## config.mk

```make
export PLATFORM = ihp-sg13g2
export DESIGN_NAME = mem_wb_forward_source
export DESIGN_NICKNAME = d
export VERILOG_FILES = /design/src/rtl/mem_wb_forward_source.sv
export SDC_FILE = /design/constraint.sdc
export NUM_CORES = 1
export LEC_CHECK = 0
export ABC_CLOCK_PERIOD_IN_PS = 1500
export BUFFER_PORTS_ARGS = -buffer_cell sg13g2_buf_2
export CORE_MARGIN = 18
export CORE_UTILIZATION = 45
export DETAILED_ROUTE_END_ITERATION = 10
export HOLD_SLACK_MARGIN = 0.05
export PLACE_DENSITY = 0.81
export SLEW_MARGIN = 20
export SYNTH_ARGS = -nofsm -noshare
export SYNTH_HDL_FRONTEND = slang
export SYNTH_SLANG_ARGS = --single-unit
```

## constraint.sdc

```tcl
create_clock -name clk -period 1.5 [get_ports clk]
set_input_delay 0.3 -clock clk [delete_from_list [all_inputs] [get_ports clk]]
set_output_delay 0.3 -clock clk [all_outputs]
set_load 0.05 [all_outputs]
```

## src/rtl/mem_wb_forward_source.sv

```systemverilog
// EX/MEM and MEM/WB pipeline registers with data-memory access and load formatting.
// Define MEM_STALL_EN to build the req/ready wait-state FSM, timeout counter and mem_err.
module mem_wb_forward_source #(
    parameter int          ADDR_W    = 10,
    parameter int          WAIT_MAX  = 15,
    parameter logic [31:0] NOP_INSTR = 32'h00000013
) (
    input  logic              clk,
    input  logic              reset_n,
    input  logic [63:0]       ex_ALU_result,
    input  logic [63:0]       ex_store_data,
    input  logic [31:0]       ex_Instruction,
    input  logic              ex_RegWrite,
    input  logic              ex_MemRead,
    input  logic              ex_MemWrite,
    input  logic              ex_MemtoReg,
    input  logic              ex_mem_flush,
    output logic              dmem_req,
    output logic              dmem_we,
    output logic [ADDR_W-1:0] dmem_addr,
    output logic [63:0]       dmem_wdata,
    output logic [7:0]        dmem_wstrb,
    input  logic [63:0]       dmem_rdata,
    input  logic              dmem_ready,
    output logic [63:0]       EX_MEM_ALU_result,
    output logic [31:0]       EX_MEM_Instruction,
    output logic              EX_MEM_RegWrite,
    output logic [63:0]       MEM_WB_WriteBack,
    output logic [31:0]       MEM_WB_Instruction,
    output logic              MEM_WB_RegWrite,
    output logic              mem_stall,
    output logic              mem_err
);

    logic [63:0] ex_mem_sdata;
    logic        ex_mem_memread, ex_mem_memwrite, ex_mem_memtoreg;
    logic        access, abort;
    logic [2:0]  funct3, lane;
    logic [7:0]  strb_base;
    logic [63:0] rshift, load_fmt;

    assign access = ex_mem_memread | ex_mem_memwrite;
    assign funct3 = EX_MEM_Instruction[14:12];

    always_ff @(posedge clk) begin
        if (!reset_n) begin
            EX_MEM_ALU_result  <= '0;
            ex_mem_sdata       <= '0;
            EX_MEM_Instruction <= NOP_INSTR;
            EX_MEM_RegWrite    <= 1'b0;
            ex_mem_memread     <= 1'b0;
            ex_mem_memwrite    <= 1'b0;
            ex_mem_memtoreg    <= 1'b0;
        end else if (!mem_stall) begin
            if (ex_mem_flush) begin
                EX_MEM_ALU_result  <= '0;
                ex_mem_sdata       <= '0;
                EX_MEM_Instruction <= NOP_INSTR;
                EX_MEM_RegWrite    <= 1'b0;
                ex_mem_memread     <= 1'b0;
                ex_mem_memwrite    <= 1'b0;
                ex_mem_memtoreg    <= 1'b0;
            end else begin
                EX_MEM_ALU_result  <= ex_ALU_result;
                ex_mem_sdata       <= ex_store_data;
                EX_MEM_Instruction <= ex_Instruction;
                // writes to x0 never reach the register file or the forwarding compare
                EX_MEM_RegWrite    <= ex_RegWrite && (ex_Instruction[11:7] != 5'd0);
                ex_mem_memread     <= ex_MemRead;
                ex_mem_memwrite    <= ex_MemWrite;
                ex_mem_memtoreg    <= ex_MemtoReg;
            end
        end
    end

    // Misaligned addresses snap down to the access size's natural alignment.
    always_comb begin
        lane      = EX_MEM_ALU_result[2:0];
        strb_base = 8'h01;
        case (funct3[1:0])
            2'd0: begin lane = EX_MEM_ALU_result[2:0];         strb_base = 8'h01; end
            2'd1: begin lane = {EX_MEM_ALU_result[2:1], 1'b0}; strb_base = 8'h03; end
            2'd2: begin lane = {EX_MEM_ALU_result[2], 2'b00};  strb_base = 8'h0F; end
            default: begin lane = 3'd0;                        strb_base = 8'hFF; end
        endcase
    end

    assign dmem_we    = ex_mem_memwrite;
    assign dmem_addr  = {EX_MEM_ALU_result[ADDR_W-1:3], 3'b000};
    assign dmem_wdata = ex_mem_sdata << {lane, 3'b000};
    assign dmem_wstrb = ex_mem_memwrite ? (strb_base << lane) : 8'h00;
    assign rshift     = dmem_rdata >> {lane, 3'b000};

    always_comb begin
        load_fmt = rshift;
        case (funct3)
            3'd0: load_fmt = {{56{rshift[7]}},  rshift[7:0]};
            3'd1: load_fmt = {{48{rshift[15]}}, rshift[15:0]};
            3'd2: load_fmt = {{32{rshift[31]}}, rshift[31:0]};
            3'd4: load_fmt = {56'd0, rshift[7:0]};
            3'd5: load_fmt = {48'd0, rshift[15:0]};
            3'd6: load_fmt = {32'd0, rshift[31:0]};
            default: load_fmt = rshift;
        endcase
    end

`ifdef MEM_STALL_EN
    localparam int CNT_W = $clog2(WAIT_MAX + 1);
    localparam logic [CNT_W-1:0] CNT_MAX = CNT_W'(WAIT_MAX);

    typedef enum logic {S_IDLE, S_WAIT} state_t;
    state_t         state, state_nxt;
    logic [CNT_W-1:0] cnt, cnt_nxt;

    always_ff @(posedge clk) begin
        if (!reset_n) begin
            state   <= S_IDLE;
            cnt     <= '0;
            mem_err <= 1'b0;
        end else begin
            state <= state_nxt;
            cnt   <= cnt_nxt;
            if (abort) mem_err <= 1'b1;
        end
    end

    always_comb begin
        state_nxt = state;
        cnt_nxt   = cnt;
        dmem_req  = 1'b0;
        mem_stall = 1'b0;
        abort     = 1'b0;
        case (state)
            S_IDLE: begin
                if (access) begin
                    dmem_req = 1'b1;
                    if (!dmem_ready) begin
                        mem_stall = 1'b1;
                        state_nxt = S_WAIT;
                        cnt_nxt   = CNT_W'(1);
                    end
                end
            end
            default: begin
                dmem_req = 1'b1;
                if (dmem_ready) begin
                    state_nxt = S_IDLE;
                end else if (cnt == CNT_MAX) begin
                    // timeout: let EX/MEM advance, drop the access into a MEM/WB bubble
                    abort     = 1'b1;
                    state_nxt = S_IDLE;
                end else begin
                    mem_stall = 1'b1;
                    cnt_nxt   = cnt + 1'b1;
                end
            end
        endcase
    end
`else
    logic unused_ready;
    assign unused_ready = dmem_ready;
    assign dmem_req     = access;
    assign mem_stall    = 1'b0;
    assign mem_err      = 1'b0;
    assign abort        = 1'b0;
`endif

    always_ff @(posedge clk) begin
        if (!reset_n) begin
            MEM_WB_WriteBack   <= '0;
            MEM_WB_Instruction <= NOP_INSTR;
            MEM_WB_RegWrite    <= 1'b0;
        end else if (mem_stall || abort) begin
            MEM_WB_WriteBack   <= '0;
            MEM_WB_Instruction <= NOP_INSTR;
            MEM_WB_RegWrite    <= 1'b0;
        end else begin
            MEM_WB_WriteBack   <= ex_mem_memtoreg ? load_fmt : EX_MEM_ALU_result;
            MEM_WB_Instruction <= EX_MEM_Instruction;
            MEM_WB_RegWrite    <= EX_MEM_RegWrite;
        end
    end

endmodule

```

==> results of run 1 <==
worst paths after layout:
check	startpoint	end	slack [ns]	cells past startpoint
setup / recovery	EX_MEM_ALU_result[0]	dmem_wdata[40]	-0.38	10
hold / removal	ex_ALU_result[33]	EX_MEM_ALU_result[33]	0.14	2
setup reg to reg	EX_MEM_ALU_result[0]	MEM_WB_WriteBack[62]	-0.23	14
hold reg to reg	EX_MEM_Instruction[16]	MEM_WB_Instruction[16]	0.27	1
sequential cells by signal, summed over array words and instances (netlist names):
signal / flops
ex_mem_sdata: 64
ex_mem_memread: 1
MEM_WB_RegWrite: 1
EX_MEM_Instruction: 32
EX_MEM_ALU_result: 64
MEM_WB_Instruction: 32
MEM_WB_WriteBack: 64
EX_MEM_RegWrite: 1
ex_mem_memtoreg: 1
dmem_we: 1
timing repair:
| action | CTS | global route |
|---|---|---|
| setup buffers | 15 | 23 |
| hold buffers | 0 | 0 |
| pin swaps | 30 | 27 |
| endpoints found under the setup margin | 122 | 132 |
| gates resized for setup | 147 | 109 |
cells by family after synthesis:
| family | synth area share, % |
|---|---|
| mux | 11.04 |
| buf+inv | 4.375 |
| simple gates | 15.34 |
| other cells | 0.06616 |
| flops | 58.28 |
| compound gates | 10.90 |
worst max-delay path, stage by stage (launching register included):
cell and delay [ns]:
dfrbpq_2 0.18, nor2b_2 0.11, and2_1 0.11, buf_8 0.10
buf_16 0.09, buf_16 0.07, mux2_1 0.17, mux2_1 0.14
a22oi_1 0.14, inv_2 0.06, buf_8 0.10
placed cells by master, fill, tap and decap left out, drive strengths merged, types with 25 or more instances in the layout:
cell type,netlist,final
a21oi,86,86
a22oi,31,31
and2,204,204
buf,101,782
dfrbpq,261,261
mux2,81,81
mux4,25,25
nand2,71,71
nor2,43,43
o21ai,99,99
tiehi,1,261
area by class of cell:
class	instances	area, sq um	share of cell area, %
multi-input combinational	728	8526	25.47
tie	266	1931	5.767
inverter	17	110.7	0.3306
clock buffer	50	2050	6.124
sequential	261	12800	38.22
timing repair buffer	732	8065	24.09
layer usage:
metal / track usage [%] / vias to the layer above
Metal3: 20.52 / 469
Metal1: - / 5625
Metal5: 0 / -
Metal4: 1.067 / 5
Metal2: 32.04 / 5218
through the flow:
stage	instance area, sq um	hold slack, ns	cells
finish	33480	0.1372	2054
global route	33480	0.1066	2054
CTS	32630	0.1127	2034
detailed placement	29550	0.2635	1969
floorplan	24180	0.3865	1373
global placement	29540	0.2619	1968
power groups by stage:
stage,Combinational [mW],Clock [mW],Sequential [mW]
global placement,1.94,0,9.89
floorplan,0.884,0,10.2
global route,2.36,6.72,9.84
finish,2.25,6.48,9.83
CTS,2.11,6.50,9.83
detailed placement,1.97,0,9.90
==> impl_metrics.toml, run 1 <==
[power_and_ir_drop]
max-vdd-ir-drop_v = 0.02425
power.switching_mw = 3.562
p_comb_share_pct = 12.1
p_sw_share_pct = 19.20
p_int_mw = 14.99
p_per_area_nw_per_um2 = 554.2
pwr-share-clk_pct = 34.9
p_leak_nw = 1238
total_power_mw = 18.55
pwr-share-seq_pct = 53.0

[worst_setup_path]
cp_max_fo = 8
crit_arrival_ns = 1.58
endpoint_kind = "output pin"
required_ns = 1.20
critical_path_class = "register to output pin"
cp-start-kind = "register"

[layout]
final_nets = 2280
diodes = 0
area_growth_pct = 52.59
drive_gt1_share_pct = 37.97
fillCellCount = 2128
utilization_pct = 69.31

[sta]
finalCritPeriodShare_pct = 125.2
tns_ns = -28.32
maxClockFrequency_mhz = 532.4
tightest_slew_ns = 0.3103
fin_ws_ns = -0.3782
final_max_slew_viol_count = 0
finalCriticalPeriod_ns = 1.878
drv_fanout = 0
finalSetupViolCount = 115
fin_skew_ns = 0.01440
slew_headroom_pct = 87.63
rsz0062_at_grt = "yes"
hold_viol_final = 0

[drt]
drc = 0
drt_iter0_drc = 935
wl_metal2_microns = 35380
dr.max_layer_used = "Metal5"
wl_microns = 69810
detail-route-antenna-nets = 0
firstDrtPassIters = 5
wl_metal3_microns = 30010
wire_per_inst_microns = 33.99
routed_via_density = 5.510
vias = 11317
dr_wl_metal4_microns = 4380

[place]
post-dp-hpwl_microns = 56210
gp_congestion = 0.5978
dp_slack_ns = -0.1397
numPortBuffers = 505

[grt]
first_global_vias = 11054
antenna_found_initial = 0
overflow = 0
grt_pass1_wl_microns = 94520
grt_max_degree = 9
gr-usage-all-layers_pct = 13.08

[clocking]
cts-root-buf = "buf_8"
clk_pin_slew_ns = 0.03
cts_sinks = 261
cts_tree = "done"
numCtsBuffers = 42
insertion_delay_ns = 0.31
htreeDepth = 3
clockBufferDepth = 3

[synthesis]
ys_ff_latch = 261
yosysTopAreaCell = "dfrbpq_1"
synth_area_sq_um = 21940
ys_types = 33
avgSynthCellArea_sq_um = 19.78
syn-instance-count = 1109
yosysTopAreaCellShare_pct = 58.28
ys_top_cells_by_area = "dfrbpq_1, and2_1, mux2_1, mux4_1, o21ai_1"
ys_seq_area_share_pct = 58.28
yosysWarnings = 1
yosysMostFrequentCell = "dfrbpq_1"
synth_commonest_cells = "dfrbpq_1, and2_1, o21ai_1"
synth_ff_type = "dfrbpq_1"

[die]
io_pins = 512
fp.dieW_microns = 256.8
taps = 0
core_sq_um = 48300
rows = 58
start_util_pct = 45.42
chipHeight_microns = 256.8
dieArea_sq_um = 65950

[outcome]
status = "finished with violations"
violations = "setup timing"

[min_path]
hold_path.class = "primary input to register"

[job]
cap_viol_max_count = 0
(Power assumes the default switching activity.)
==> inputs of run 2 (changes only) <==
--- a/config.mk
+++ b/config.mk
@@ -7,11 +7,12 @@
 export LEC_CHECK = 0
 export ABC_CLOCK_PERIOD_IN_PS = 1500
 export BUFFER_PORTS_ARGS = -buffer_cell sg13g2_buf_2
+export CORE_ASPECT_RATIO = 1.25
 export CORE_MARGIN = 18
-export CORE_UTILIZATION = 45
+export CORE_UTILIZATION = 39
 export DETAILED_ROUTE_END_ITERATION = 10
 export HOLD_SLACK_MARGIN = 0.05
-export PLACE_DENSITY = 0.81
+export PLACE_DENSITY = 0.72
 export SLEW_MARGIN = 20
 export SYNTH_ARGS = -nofsm -noshare
 export SYNTH_HDL_FRONTEND = slang
==> run 2 against run 1 <==
  * The flow still finishes with violations (setup timing)
  * Routed wire length decreased by 0.82%
  * Via count fell by 1.6%
  * Non-clock buffer count increased by 12
  * Fmax increased by 1.2%
  * Total power rose by 0.22%
  * Critical endpoint is now dmem_wdata[44]
  * Largest power group unchanged
==> impl_metrics.toml, run 2 (synthesis gave the netlist of run 1 again) <==
[grt]
gr-usage-all-layers_pct = 11.65
grt_pass1_wl_microns = 94850
grt_max_degree = 9
antenna_found_initial = 0
overflow = 0
first_global_vias = 11036

[layout]
area_growth_pct = 55.41
final_cell_mix = "buf_2, tiehi, dfrbpq_1"
utilization_pct = 61.76
final_cell_area_sq_um = 34100
reg_top3 = "EX_MEM_ALU_result x64, MEM_WB_WriteBack x64, ex_mem_sdata x64"
final_nets = 2292
diodes = 0
drive_gt1_share_pct = 39.30
fillCellCount = 2781
final_common_cell = "buf_2"
stdcell_count = 2066

[worst_setup_path]
critical_path_class = "register to output pin"
required_ns = 1.20
cp_slowest_cell = "dfrbpq_2"
crit_arrival_ns = 1.56
crit_chain = "nor2b_2 > and2_2 > buf_16 > buf_16 > mux2_1 > mux2_1 > a22oi_1 > inv_2 > buf_8"
endpoint_kind = "output pin"
cp_slowest_stage_delay_ns = 0.18
r2r_cells = 12
startpoint = "EX_MEM_ALU_result[0]"
path_delay_family = "buffers and inverters"
reg2reg_to = "MEM_WB_WriteBack[21]"
cp_max_fo = 8
cp-start-kind = "register"
reg2reg_slack_ns = -0.19
reg2reg_from = "EX_MEM_Instruction[13]"
critical_path_buf_inv_count = 4

[place]
gp_congestion = 0.6025
dp_slack_ns = -0.1376
post-dp-hpwl_microns = 57080
place_area_sq_um = 29620
dp.cells = 1968
numPortBuffers = 505

[clocking]
cts_tree = "done"
cts-root-buf = "buf_8"
numCtsBuffers = 42
insertion_delay_ns = 0.32
cts_hold_buf = 0
clockBufferDepth = 3
clk_pin_slew_ns = 0.03
cts_sinks = 261
htreeDepth = 3

[die]
core_sq_um = 55210
dieArea_sq_um = 74730
taps = 0
fp.dieW_microns = 248.1
start_util_pct = 39.74
io_pins = 512
chipHeight_microns = 301.2
rows = 69

[sta]
final_max_slew_viol_count = 0
finalSetupViolCount = 119
tns_ns = -23.72
tightest_slew_ns = 0.2655
hold_viol_final = 0
fin_ws_ns = -0.3554
maxClockFrequency_mhz = 539.0
finalCritPeriodShare_pct = 123.7
finalCriticalPeriod_ns = 1.855
rsz0062_at_grt = "yes"
drv_fanout = 0
fin_skew_ns = 0.01653
slew_headroom_pct = 89.41
whs_ns = 0.1281

[power_and_ir_drop]
max-vdd-ir-drop_v = 0.009639
p_leak_nw = 1616
total_power_mw = 18.59
p_per_area_nw_per_um2 = 545.3

[min_path]
min_delay_worst_endpoint = "EX_MEM_ALU_result[7]"
whs_path_depth = 2
min_from = "ex_ALU_result[7]"
hold_path.class = "primary input to register"

[drt]
firstDrtPassIters = 5
wire_per_inst_microns = 33.51
wl_metal2_microns = 38010
dr_wl_metal4_microns = 2727
drc = 0
vias = 11140
wl_metal3_microns = 28500
drt_iter0_drc = 657
wl_microns = 69230
detail-route-antenna-nets = 0
routed_via_density = 5.392

[outcome]
status = "finished with violations"
violations = "setup timing"

[job]
cap_viol_max_count = 0
[run 2: changes by cell type in the layout (fill, tap and decap cells not counted), sizes merged]
cell	change
buf	+12
[run 2: final cells by class]
type	instances	area, sq um	area share [%]
Sequential cell	261	12800	37.53
Timing Repair Buffer	744	8608	25.24
Multi-Input combinational cell	728	8598	25.22
Clock buffer	50	2050	6.013
Tie cell	266	1931	5.662
Inverter	17	114.3	0.3352
[run 2: worst register-to-register path: cells and delay by family, from the launching register on]
kind,cells,stage delay [ns]
buf+inv,6,0.59
compound gates,4,0.55
flops,1,0.22
simple gates,2,0.19
[run 2: metal layers]
layer   GRT usage (%)  vias to the layer above  share of wire [%]
Metal4         0.6209                        0                3.9
Metal2          30.66                     5143                 55
Metal1              -                     5652                  -
Metal5              0                        -                  0
Metal3          16.93                      345                 41
[run 2: where the power goes]
part	switching [mW]	internal [mW]	total, mW
sequential	0.0966	9.73	9.83
combinational	1.32	0.968	2.29
clock	2.14	4.34	6.48
total	3.55	15.0	18.6
[run 2: worst max-delay path by stage]
| stage | depth (start not counted) | to |
|---|---|---|
| after detailed placement | 7 | dmem_wdata[53] |
| after global placement | 7 | dmem_wdata[51] |
| after CTS | 9 | dmem_wdata[46] |
| after global routing | 9 | dmem_wdata[44] |
| final | 9 | dmem_wdata[44] |
| after floorplan | 8 | dmem_wdata[31] |
[run 2: timing repair]
item / 4_1_cts / 5_1_grt
resized for setup: 191 / 121
setup buffers: 31 / 32
endpoints found under the hold margin: 0 / 0
setup endpoints to repair: 118 / 135
pin swaps: 59 / 44
==> inputs of run 3 (changes only) <==
--- a/config.mk
+++ b/config.mk
@@ -12,8 +12,10 @@
 export CORE_UTILIZATION = 39
 export DETAILED_ROUTE_END_ITERATION = 10
 export HOLD_SLACK_MARGIN = 0.05
+export MAX_ROUTING_LAYER = Metal4
 export PLACE_DENSITY = 0.72
 export SLEW_MARGIN = 20
 export SYNTH_ARGS = -nofsm -noshare
 export SYNTH_HDL_FRONTEND = slang
 export SYNTH_SLANG_ARGS = --single-unit
+export TNS_END_PERCENT = 1
==> run 3 against run 2 <==
  * The flow still finishes with violations (setup timing)
  * Die area is the same
  * Largest cell class unchanged
  * Sequential power barely moved
  * Utilization decreased by 2.7 points
  * Via count is 0.26% higher
  * Critical endpoint is now dmem_wdata[16]
  * Sequential cell count is the same
  * Total power is 0.76% lower
  * Hold slack improved by 0.0020 ns
  * Combinational power fell by 7%
  * Highest routed layer unchanged
==> impl_metrics.toml, run 3 (synthesis gave the netlist of run 1 again) <==
[place]
dp.cells = 1977
gp_congestion = 0.7744
numPortBuffers = 505
place_area_sq_um = 29540
post-dp-hpwl_microns = 57990
dp_slack_ns = -0.1661

[power_and_ir_drop]
power.switching_mw = 3.534
p_int_mw = 14.92
p_per_area_nw_per_um2 = 565.9
p_leak_nw = 1666
total_power_mw = 18.45
pwr-share-seq_pct = 53.3
max-vdd-ir-drop_v = 0.01411
pwr-share-clk_pct = 35.2
p_sw_share_pct = 19.15
p_comb_share_pct = 11.5

[grt]
grt_pass1_wl_microns = 94850
antenna_found_initial = 0
gr-usage-all-layers_pct = 16.24
overflow = 0
grt_max_degree = 9
first_global_vias = 11032

[drt]
drc = 0
detail-route-antenna-nets = 0
wl_microns = 69510
wl_metal3_microns = 29030
routed_via_density = 5.494
firstDrtPassIters = 5
vias = 11169
wl_metal2_microns = 36930
drt_iter0_drc = 767
wire_per_inst_microns = 34.19
dr_wl_metal4_microns = 3547

[min_path]
min_from = "ex_store_data[42]"
hold_path.class = "primary input to register"

[die]
fp.dieW_microns = 248.1
taps = 0
rows = 69
start_util_pct = 39.74
dieArea_sq_um = 74730
io_pins = 512
core_sq_um = 55210
chipHeight_microns = 301.2

[outcome]
status = "finished with violations"
violations = "setup timing"

[sta]
finalCriticalPeriod_ns = 1.879
fin_skew_ns = 0.01252
rsz0062_at_grt = "yes"
final_max_slew_viol_count = 0
hold_viol_final = 0
maxClockFrequency_mhz = 532.1
tns_ns = -32.01
slew_headroom_pct = 88.65
finalCritPeriodShare_pct = 125.3
drv_fanout = 0
fin_ws_ns = -0.3793
finalSetupViolCount = 123
tightest_slew_ns = 0.2846
whs_ns = 0.1300

[clocking]
clockBufferDepth = 3
cts_sinks = 261
numCtsBuffers = 42
cts_hold_buf = 0
htreeDepth = 3
insertion_delay_ns = 0.32
cts-root-buf = "buf_8"
cts_tree = "done"
clk_pin_slew_ns = 0.03

[layout]
final_common_cell = "buf_2"
area_growth_pct = 48.61
stdcell_count = 2033
diodes = 0
reg_top3 = "EX_MEM_ALU_result x64, MEM_WB_WriteBack x64, ex_mem_sdata x64"
final_cell_mix = "buf_2, tiehi, dfrbpq_1"
final_nets = 2259
fillCellCount = 2861
utilization_pct = 59.06
drive_gt1_share_pct = 35.76
final_cell_area_sq_um = 32600

[worst_setup_path]
critical_path_class = "register to output pin"
reg2reg_from = "EX_MEM_ALU_result[0]"
crit_arrival_ns = 1.58
cp-start-kind = "register"
cp_max_fo = 8
required_ns = 1.20
startpoint = "EX_MEM_ALU_result[0]"
endpoint_kind = "output pin"

[job]
cap_viol_max_count = 0
-- run 3: cell count changes in the layout (fill, tap and decap cells not counted), sizes merged --
| cell | delta |
|---|---|
| buf | -33 |
-- run 3: cell type report --
cell class | count | area, sq um | area share (%)
multi-input cells | 728 | 8363 | 25.65
tie cells | 266 | 1931 | 5.921
repair buffers | 711 | 7368 | 22.60
inverters | 17 | 99.79 | 0.3061
clock buffers | 50 | 2050 | 6.288
flip-flops and latches | 261 | 12790 | 39.24
-- run 3: final timing paths --
check	cells past startpoint	slack, ns	endpoint
worst max-delay path	9	-0.38	dmem_wdata[16]
worst min-delay path	2	0.13	ex_mem_sdata[42]
worst max register to register	14	-0.29	MEM_WB_WriteBack[29]
worst min register to register	1	0.27	MEM_WB_Instruction[9]
-- run 3: timing repair --
action / 4_1_cts / 5_1_grt
setup endpoints to repair: 125 / 134
resized for setup: 129 / 47
setup buffers: 6 / 0
hold endpoints to repair: 0 / 0
pin swaps: 23 / 7
-- run 3: critical path, stage by stage, from the launching register on --
cell and delay, ns:
dfrbpq_2 0.18, nor2b_2 0.11, and2_2 0.16, buf_8 0.11, buf_16 0.08, mux2_1 0.18
a22oi_1 0.16, buf_1 0.13, nor2_2 0.05, buf_8 0.10
-- run 3: power groups by stage --
stage               Clock, mW  Sequential, mW  Combinational, mW
global route             6.81            9.84               2.25
finish                   6.49            9.83               2.13
global placement            0            9.89               1.95
detailed placement          0            9.90               1.97
floorplan                   0            10.2              0.871
CTS                      6.54            9.83               2.08
-- run 3: layer usage --
layer	track usage, %	vias to the layer above	share of wire [%]
Metal1	-	5572	-
Metal2	30.86	5179	53
Metal3	17.20	418	42
Metal4	0.3749	0	5.1
Metal5	-	-	0
